$ cat src/rtl/adjust_sequencer_pkg.sv
// Shared definitions for the digital clock front panel: field codes, FSM states,
// key event bundle and a counter-width helper.
package adjust_sequencer_pkg;

    localparam int unsigned NUM_FIELDS = 7;
    localparam int unsigned FLD_W      = 4;
    localparam int unsigned NUM_KEYS   = 4;
    localparam int unsigned KEY_ADD    = 0;

    typedef enum logic [FLD_W-1:0] {
        FLD_SEC    = 4'd0,
        FLD_MIN    = 4'd1,
        FLD_HOUR   = 4'd2,
        FLD_DAY    = 4'd3,
        FLD_MONTH  = 4'd4,
        FLD_YEAR_L = 4'd5,
        FLD_YEAR_H = 4'd6
    } field_e;

    typedef enum logic {
        ST_RUN = 1'b0,
        ST_ADJ = 1'b1
    } state_e;

    // Bit order matches KEY: [3]=clr [2]=mode [1]=next [0]=add
    typedef struct packed {
        logic clr;
        logic mode;
        logic next;
        logic add;
    } key_evt_t;

    function automatic int unsigned cnt_w(input int unsigned n);
        return (n > 1) ? $clog2(n) : 1;
    endfunction

endpackage

$ cat src/rtl/adjust_sequencer_key_debounce.sv
// One push button: 2-FF synchroniser, debounce filter and a one-cycle press pulse
// on the debounced released->pressed transition.
module adjust_sequencer_key_debounce
    import adjust_sequencer_pkg::*;
#(
    parameter int unsigned DEBOUNCE_CYC = 1_000_000
) (
    input  logic i_clk,
    input  logic i_reset,
    input  logic i_key_n,
    output logic o_level,
    output logic o_press
);

    localparam int unsigned CW = cnt_w(DEBOUNCE_CYC);

    logic [1:0]    r_sync;
    logic [CW-1:0] r_cnt;
    logic          r_level;
    logic          r_press;
    logic          w_in;
    logic          w_flip;

    // Synchronised level is kept in pressed-high polarity
    assign w_in   = r_sync[1];
    assign w_flip = (w_in != r_level) && (r_cnt == CW'(DEBOUNCE_CYC - 1));

    always_ff @(posedge i_clk) begin
        if (i_reset) begin
            r_sync  <= 2'b00;
            r_cnt   <= '0;
            r_level <= 1'b0;
            r_press <= 1'b0;
        end else begin
            r_sync  <= {r_sync[0], ~i_key_n};
            r_press <= w_flip && !r_level;
            if ((w_in == r_level) || w_flip) begin
                r_cnt <= '0;
            end else begin
                r_cnt <= r_cnt + CW'(1);
            end
            if (w_flip) begin
                r_level <= w_in;
            end
        end
    end

    assign o_level = r_level;
    assign o_press = r_press;

endmodule

$ cat src/rtl/adjust_sequencer.sv
// Front-panel controller: debounced keys drive a RUN/ADJUST FSM that selects the
// field being edited and issues add/clr commands, add auto-repeat and blink.
module adjust_sequencer
    import adjust_sequencer_pkg::*;
#(
    parameter int unsigned DEBOUNCE_CYC = 1_000_000,
    parameter int unsigned HOLD_CYC     = 25_000_000,
    parameter int unsigned REPEAT_CYC   = 5_000_000,
    parameter int unsigned TIMEOUT_CYC  = 500_000_000,
    parameter int unsigned BLINK_CYC    = 12_500_000
) (
    input  logic             CLOCK_50,
    input  logic             reset,
    input  logic [3:0]       KEY,
    output logic             adjust,
    output logic [FLD_W-1:0] select,
    output logic             add,
    output logic             clr,
    output logic             blink
);

    localparam int unsigned HMAX = (HOLD_CYC > REPEAT_CYC) ? HOLD_CYC : REPEAT_CYC;
    localparam int unsigned HW   = cnt_w(HMAX);
    localparam int unsigned TW   = cnt_w(TIMEOUT_CYC);
    localparam int unsigned BW   = cnt_w(BLINK_CYC);

    logic [NUM_KEYS-1:0] w_level;
    logic [NUM_KEYS-1:0] w_press;
    key_evt_t            w_evt;
    logic                w_unused_levels;

    state_e              r_state;
    logic                r_adjust;
    logic [FLD_W-1:0]    r_select;
    logic                r_add;
    logic                r_clr;
    logic                r_blink;
    logic                r_hold_arm;
    logic                r_rep_phase;
    logic [HW-1:0]       r_hold_cnt;
    logic [TW-1:0]       r_tcnt;
    logic [BW-1:0]       r_bcnt;

    logic [HW-1:0]       w_rep_lim;
    logic                w_rep_fire;
    logic                w_timeout;

    for (genvar g = 0; g < NUM_KEYS; g++) begin : g_key
        adjust_sequencer_key_debounce #(
            .DEBOUNCE_CYC (DEBOUNCE_CYC)
        ) u_key_debounce (
            .i_clk   (CLOCK_50),
            .i_reset (reset),
            .i_key_n (KEY[g]),
            .o_level (w_level[g]),
            .o_press (w_press[g])
        );
    end

    // Only the add key's held level matters here
    assign w_unused_levels = ^w_level[NUM_KEYS-1:1];
    assign w_evt           = key_evt_t'(w_press);

    // First repeat waits HOLD_CYC from the press event, later ones REPEAT_CYC apart
    assign w_rep_lim  = r_rep_phase ? HW'(REPEAT_CYC - 1) : HW'(HOLD_CYC - 1);
    assign w_rep_fire = r_hold_arm && w_level[KEY_ADD] && (r_hold_cnt == w_rep_lim);
    assign w_timeout  = !(|w_press) && !w_rep_fire && (r_tcnt == TW'(TIMEOUT_CYC - 1));

    always_ff @(posedge CLOCK_50) begin
        if (reset) begin
            r_state     <= ST_RUN;
            r_adjust    <= 1'b0;
            r_select    <= FLD_SEC;
            r_add       <= 1'b0;
            r_clr       <= 1'b0;
            r_blink     <= 1'b0;
            r_hold_arm  <= 1'b0;
            r_rep_phase <= 1'b0;
            r_hold_cnt  <= '0;
            r_tcnt      <= '0;
            r_bcnt      <= '0;
        end else begin
            r_add <= 1'b0;
            r_clr <= 1'b0;
            case (r_state)
                ST_RUN: begin
                    r_hold_arm <= 1'b0;
                    if (w_evt.mode) begin
                        r_state  <= ST_ADJ;
                        r_adjust <= 1'b1;
                        r_select <= FLD_SEC;
                        r_blink  <= 1'b1;
                        r_bcnt   <= '0;
                        r_tcnt   <= '0;
                    end
                end
                ST_ADJ: begin
                    if (r_bcnt == BW'(BLINK_CYC - 1)) begin
                        r_bcnt  <= '0;
                        r_blink <= ~r_blink;
                    end else begin
                        r_bcnt <= r_bcnt + BW'(1);
                    end
                    r_tcnt <= r_tcnt + TW'(1);

                    if (r_hold_arm) begin
                        if (!w_level[KEY_ADD]) begin
                            r_hold_arm <= 1'b0;
                        end else if (w_rep_fire) begin
                            r_hold_cnt  <= '0;
                            r_rep_phase <= 1'b1;
                        end else begin
                            r_hold_cnt <= r_hold_cnt + HW'(1);
                        end
                    end

                    // Event priority mode > next > clr > add; any of them beats a repeat pulse
                    if (w_evt.mode || w_timeout) begin
                        r_state    <= ST_RUN;
                        r_adjust   <= 1'b0;
                        r_select   <= FLD_SEC;
                        r_blink    <= 1'b0;
                        r_hold_arm <= 1'b0;
                    end else if (w_evt.next) begin
                        r_select   <= (r_select == FLD_YEAR_H) ? FLD_SEC : r_select + FLD_W'(1);
                        r_blink    <= 1'b1;
                        r_bcnt     <= '0;
                        r_tcnt     <= '0;
                        r_hold_arm <= 1'b0;
                    end else if (w_evt.clr) begin
                        r_clr      <= 1'b1;
                        r_tcnt     <= '0;
                        r_hold_arm <= 1'b0;
                    end else if (w_evt.add) begin
                        r_add       <= 1'b1;
                        r_tcnt      <= '0;
                        r_hold_arm  <= 1'b1;
                        r_rep_phase <= 1'b0;
                        r_hold_cnt  <= '0;
                    end else if (w_rep_fire) begin
                        r_add  <= 1'b1;
                        r_tcnt <= '0;
                    end
                end
            endcase
        end
    end

    assign adjust = r_adjust;
    assign select = r_select;
    assign add    = r_add;
    assign clr    = r_clr;
    assign blink  = r_blink;

endmodule
$ cat config.mk
export PLATFORM = ihp-sg13g2
export DESIGN_NAME = adjust_sequencer
export DESIGN_NICKNAME = d
export VERILOG_FILES = /design/src/rtl/adjust_sequencer_pkg.sv /design/src/rtl/adjust_sequencer_key_debounce.sv /design/src/rtl/adjust_sequencer.sv
export SDC_FILE = /design/constraint.sdc
export NUM_CORES = 1
export LEC_CHECK = 0
export BUFFER_PORTS_ARGS = -buffer_cell sg13g2_buf_2
export CORE_MARGIN = 30
export CORE_UTILIZATION = 40
export DETAILED_ROUTE_END_ITERATION = 8
export GPL_TIMING_DRIVEN = 0
export HOLD_SLACK_MARGIN = 0.1
export MAX_ROUTING_LAYER = Metal4
export SLEW_MARGIN = 20
export SYNTH_ARGS = -nofsm -noshare
export SYNTH_HDL_FRONTEND = slang
export SYNTH_SLANG_ARGS = --single-unit
$ cat constraint.sdc
create_clock -name CLOCK_50 -period 1.95 [get_ports CLOCK_50]
set_input_delay 0.195 -clock CLOCK_50 [delete_from_list [all_inputs] [get_ports CLOCK_50]]
set_output_delay 0.195 -clock CLOCK_50 [all_outputs]
set_load 0.03 [all_outputs]
Word level (Yosys, flattened, before mapping)
Index checks and enable logic that the tools add are counted.
{"block": "word_totals", "out_inout_bits": 8, "ram_bits": 0, "regBits": 185, "romBits": 0, "n_memories": 0, "latchBits": 0, "word_cells": 146, "inputBits": 6}
{"block": "classes", "bitwise_logic": 6, "shifts": 0, "div": 0, "multipliers": 0, "eq_ne": 20, "add_sub_neg": 8, "n_mux": 52, "reduce_logical": 33, "n_lt_le_gt_ge": 0}
{"op": "25-bit 2-to-1 mux", "n": 8}
{"op": "29-bit 2-to-1 mux", "n": 6}
{"op": "24-bit 2-to-1 mux", "n": 4}
{"op": "20-bit by 1-bit adder with 20-bit output (second input constant)", "n": 4}
{"op": "20-bit == test (second input constant)", "n": 4}
{"op": "29-bit one-hot mux with 2 select lines", "n": 1}
{"op": "24-bit one-hot mux with 2 select lines", "n": 1}
{"op": "29-bit by 1-bit adder with 29-bit output (second input constant)", "n": 1}
{"op": "29-bit == test (second input constant)", "n": 1}
{"op": "25-bit by 1-bit adder with 25-bit output (second input constant)", "n": 1}
{"op": "25-bit == test", "n": 1}
{"op": "24-bit by 1-bit adder with 24-bit output (second input constant)", "n": 1}
{"op": "24-bit == test (second input constant)", "n": 1}
{"op": "1-bit 2-to-1 mux", "n": 23}
{"op": "4-bit 2-to-1 mux", "n": 4}
{"op": "1-bit logical AND", "n": 12}
{"op": "1-bit one-hot mux with 2 select lines", "n": 4}
{"op": "4-bit one-hot mux with 2 select lines", "n": 1}
{"op": "2-bit OR reduction", "n": 4}
{"op": "4-bit OR reduction", "n": 2}
{"op": "1-bit zero test", "n": 6}
{"op": "1-bit inverter", "n": 6}
{"op": "2-bit AND reduction", "n": 3}
{"op": "1-bit logical OR", "n": 5}
{"op": "8 further kinds", "n": 15}

Longest topological paths before layout
{"block": "logic_depth", "word_depth": 10, "depth_mapped": 11, "ltp_nobuf": 7}

Modules after synthesis
Synthesis repeated with hierarchy kept, for this count alone.
{"block": "hier_totals", "hier_cells": 1049, "hier_area_um2": 17722.8}
{"mod": "adjust_sequencer", "n_inst": 1, "seq_area_each_um2": 4360.0, "area_per_inst_um2": 9449.1, "cells_each": 601}
{"mod": "adjust_sequencer_key_debounce", "n_inst": 4, "seq_area_each_um2": 1175.7, "area_per_inst_um2": 2068.4, "cells_each": 112}

Worst setup path after synthesis
OpenSTA, ideal clock, no wires.
{"block": "synth_path", "kind": "reg2reg", "startpoint": "register g_key[0].u_key_debounce.r_level", "endpoint": "register r_hold_cnt[24]", "stages_incl_launch_ff": 9, "t_arrival_ns": 1.402, "required_time_ns": 1.830, "slack_ns": 0.428, "synth_period_minus_slack_ns": 1.522, "path_buffers": 1, "path_cell_list": "dfrbpq_1 buf_8 nand3_1 nor4_2 nand4_1 nor4_2 nand4_1 xor2_1 nor2_2"}
{"block": "synth_between", "elab_chain_len": 9}
{"element": "start: declaration", "line": "adjust_sequencer_key_debounce.sv:19", "text": "logic r_level;"}
{"element": "start signal: assignment", "line": "adjust_sequencer_key_debounce.sv:43", "text": "r_level <= w_in;"}
{"element": "1-bit logical AND (2 in series)", "line": "adjust_sequencer.sv:66", "text": "assign w_rep_fire = r_hold_arm && w_level[KEY_ADD] && (r_hold_cnt == w_rep_lim);"}
{"element": "25-bit 2-to-1 mux", "line": "adjust_sequencer.sv:109", "text": "end else if (w_rep_fire) begin"}
{"element": "25-bit 2-to-1 mux", "line": "adjust_sequencer.sv:107", "text": "if (!w_level[KEY_ADD]) begin"}
{"element": "25-bit 2-to-1 mux", "line": "adjust_sequencer.sv:106", "text": "if (r_hold_arm) begin"}
{"element": "25-bit 2-to-1 mux", "line": "adjust_sequencer.sv:134", "text": "end else if (w_evt.add) begin"}
{"element": "25-bit 2-to-1 mux", "line": "adjust_sequencer.sv:130", "text": "end else if (w_evt.clr) begin"}
{"element": "25-bit 2-to-1 mux", "line": "adjust_sequencer.sv:124", "text": "end else if (w_evt.next) begin"}
{"element": "25-bit 2-to-1 mux (*)", "line": "adjust_sequencer.sv:118", "text": "if (w_evt.mode || w_timeout) begin"}
{"element": "end signal: assignment", "line": "adjust_sequencer.sv:113", "text": "r_hold_cnt <= r_hold_cnt + HW'(1);"}
{"element": "end: declaration", "line": "adjust_sequencer.sv:40", "text": "logic [HW-1:0] r_hold_cnt;"}
Mark *: on every way between the ends. The rest lies on a longest branch, timed or not.
A chain may end at the register's enable or synchronous reset.

Worst setup path in the final report
{"block": "layout_path", "startpoint": "register r_state", "endpoint": "register r_bcnt[22]"}
{"block": "layout_between", "elab_chain_len": 2}
{"element": "start: declaration", "line": "adjust_sequencer.sv:32", "text": "state_e r_state;"}
{"element": "start signal: assignment", "line": "adjust_sequencer.sv:71", "text": "r_state <= ST_RUN;"}
{"element": "start signal: assignment", "line": "adjust_sequencer.sv:89", "text": "r_state <= ST_ADJ;"}
{"element": "start signal: assignment", "line": "adjust_sequencer.sv:119", "text": "r_state <= ST_RUN;"}
{"element": "1-bit inverter (no source line)"}
{"element": "24-bit one-hot mux with 2 select lines / 2-bit by 1-bit inequality test with 1-bit output (equally long branches)"}
{"element": "end signal: assignment", "line": "adjust_sequencer.sv:102", "text": "r_bcnt <= r_bcnt + BW'(1);"}
{"element": "end: declaration", "line": "adjust_sequencer.sv:42", "text": "logic [BW-1:0] r_bcnt;"}
Several ways; a longest one is shown, not always the timed one.

==> reports/metrics.cfg <==
[sta]
clock-skew-final_ps=7.03
fin_crit_sh_pct=92.5
max_freq_ghz=0.555
fin_ws_ps=147
min_period_ps=1800
slew_viol_final=0
maxSlewHeadroom_pct=86.2
grt_setup_unrepaired=false
hold_viol_final=0
holdWs_ps=153
drv_fanout=1
setup_violations=0
worst_pin_slew_ps=346

[cells_and_area]
final-seq-area_um2=9060
final_nets=1256
multi_input_area_um2=7100
final_core_util_pct=48.1
area_growth_pct=19.5
drive_above_1_share_pct=6.14
nFillCells=2416
n_antenna_cell=0

[clock_tree]
cts_tree=done
cts_sinks=185
max-clock-path-buffers=3
htreeDepth=5
clk_latency_ps=370
clk_pin_slew_ps=30
cts_root_buf=buf_8
cts_buffers=49

[worst_setup_path]
slowest_stage=or3_1
end_kind=flop
crit_buf_inv=4
critical_path_class=flop to flop
critPathMaxFanout=8
crit_chain=buf_2, buf_2, nor2_1, buf_1, buf_2, or3_1, nor4_2, and2_1, nand4_1, xor2_1, nor2_1
cp_top_family=simple AND/OR/NAND/NOR gates
cpPeakStageDelay_ps=200
cp.arrival_ps=2040
cp_common_cell=buf_2
critical_path_required_ps=2190
startpoint_type=flop

[synth]
syn_area_per_cell_um2=17.2
ys_types=31
ys.warnings.count=1
ys_seq_area_share_pct=54.1
synth_top_area_share_pct=54.1
yosys.area.top_type=dfrbpq_1
ys_ff_latch=185
netlist_area_um2=16800
syn_inst=975
synthTopCellsByArea=dfrbpq_1, nor2_1, xor2_1

[power_and_ir_drop]
clockPowerShare_pct=40.7
power_density_nw_per_um2=443
p_sw_mw=1.25
seqPwrFrac_pct=58.1
peakVddDrop_mv=5.61
p_leak_nw=1440
p_comb_share_pct=1.2
p_int_mw=7.62
switching_share_pct=14.1

[placement]
io_buffer_count=12
dp_slack_ps=-15.4
gp_congestion=0.563
dp_hpwl_mm=17.7

[floorplan]
tap_cells=0
fp-row-count=54
core_um2=41600
chipWidth_um=265
die-height_um=265
dieArea_um2=70000
io_pins=14
start_util_pct=40.2

[detailed_routing]
wirelength_mm=23.9
postRouteAntennaNets=0
drt_drc_violations_left=0
avgRoutedWirePerCell_um=19.0
via_per_inst=5.23
firstDrtPassIters=4
dr_total_vias=6559
drt_iter0_markers=270

[status]
status=finished with violations
violations=fanout limit

[grt]
antenna_found_initial=0
grt_pass1_vias=6991
grt_pass1_wl_mm=40.1
grt_max_degree=17
overflow=0
grt_usage_pct=6.44

[hold_path]
min_path_type=input port to flop

[job]
maxCapViolCount=0

==> final timing paths <==
path                                       endpoint  slack, ps  depth (start not counted)                              start
hold reg to reg   g_key[0].u_key_debounce.r_sync[1]        250                          1  g_key[0].u_key_debounce.r_sync[0]
setup / recovery                         r_bcnt[22]        150                         11                            r_state
setup reg to reg                         r_bcnt[22]        150                         11                            r_state
hold / removal      g_key[0].u_key_debounce.o_press        150                          3                              reset
==> per-layer routing <==
layer / vias up / track usage, % / wire, um
Metal1: 3732 / - / -
Metal2: 2778 / 11.6 / 13700
Metal3: 49 / 7.46 / 9970
Metal4: 0 / 0.0496 / 235
Metal5: - / - / 0
==> cell type report <==
type                    instances  area share (%)
plain buffers                  60            2.28
clock buffers                  49            7.52
clock inverters                 7           0.190
inverters                      28           0.762
multi-input cells             701            35.5
flip-flops and latches        185            45.3
tie cells                     185            6.71
repair buffers                 40            1.79
==> metrics by stage <==
stage | power, mW | cell area [um^2] | setup TNS, ps | std cells
2_1_floorplan | 5.26 | 18100 | 0 | 1159
3_3_place_gp | 5.28 | 18200 | 0 | 1171
3_5_place_dp | 5.29 | 18400 | -15.4 | 1194
4_1_cts | 8.93 | 20000 | 0 | 1254
5_1_grt | 9.10 | 20000 | 0 | 1255
6_report | 8.86 | 20000 | 0 | 1255
==> layout by cell type (no fill, tap or decap) <==
master and n:
and3_2 1, xnor2_1 70, inv_1 35, nand3b_1 3, or4_1 1, buf_16 16, buf_2 20, mux2_1 1
a21oi_2 1, xor2_1 83, nor2_1 191, and4_1 17, a21oi_1 21, or2_1 13, or3_1 5, o21ai_1 12
nand4_1 32, nand2_1 69, nor2_2 1, and3_1 15, nor4_2 4, nor3_1 24, buf_8 34, a21o_1 6
nor4_1 23, dfrbpq_1 185, and2_1 26, buf_1 75, nand3_1 48, dlygate4sd3_1 4, nand2b_1 14, tiehi 185
nor2b_1 18, a22oi_1 2
==> power by group through the flow <==
stage / combinational [mW] / clock [mW] / sequential (mW)
6_report: 0.104 / 3.61 / 5.15
5_1_grt: 0.123 / 3.83 / 5.15
4_1_cts: 0.0994 / 3.68 / 5.15
3_5_place_dp: 0.0943 / 0 / 5.20
3_3_place_gp: 0.0876 / 0 / 5.20
2_1_floorplan: 0.0688 / 0 / 5.20
==> Yosys cell counts, drive strengths merged <==
cell,instances
nor2,192
dfrbpq,185
xor2,83
xnor2,70
nand2,69
buf,60
nand3,48
nand4,32
inv,28
nor4,27
and2,26
nor3,24
a21oi,22
nor2b,18
and4,17
and3,16
nand2b,14
or2,13
o21ai,12
a21o,6
or3,5
nand3b,3
a22oi,2
mux2,1
or4,1
tiehi,1
==> flip-flops by register name, summed over array words and instances (netlist names), 4 cells and up <==
signal	count
g_key.u_key_debounce.r_cnt	80
r_bcnt	24
select	4
g_key.u_key_debounce.o_press	4
g_key.u_key_debounce.r_sync	8
r_tcnt	29
r_hold_cnt	25
g_key.u_key_debounce.o_level	4
==> worst register-to-register path, stage delays in order (launching register included) <==
cell and delay (ps):
dfrbpq_1 190, buf_2 110, buf_2 140, nor2_1 60, buf_1 110, buf_2 150, or3_1 200, nor4_2 200
and2_1 170, nand4_1 140, xor2_1 120, nor2_1 70
==> cells by family after synthesis <==
group	count (synthesis)	share of synthesized area, %
multiplexers	1	0.108
AO/OA/AOI/OAI	42	2.43
XOR/XNOR	153	13.3
buffers and inverters	88	3.64
other	1	0.0433
flip-flops	185	54.1
AND/OR/NAND/NOR	505	26.4
==> repair_timing <==
item                                    CTS  global route
gates resized for setup                   2             5
endpoints found under the setup margin    7            16
hold buffers                              4             0
pin swaps                                 0             1
setup buffers                             0             1
endpoints found under the hold margin     4             0
Power figures use the tool's default switching activity.
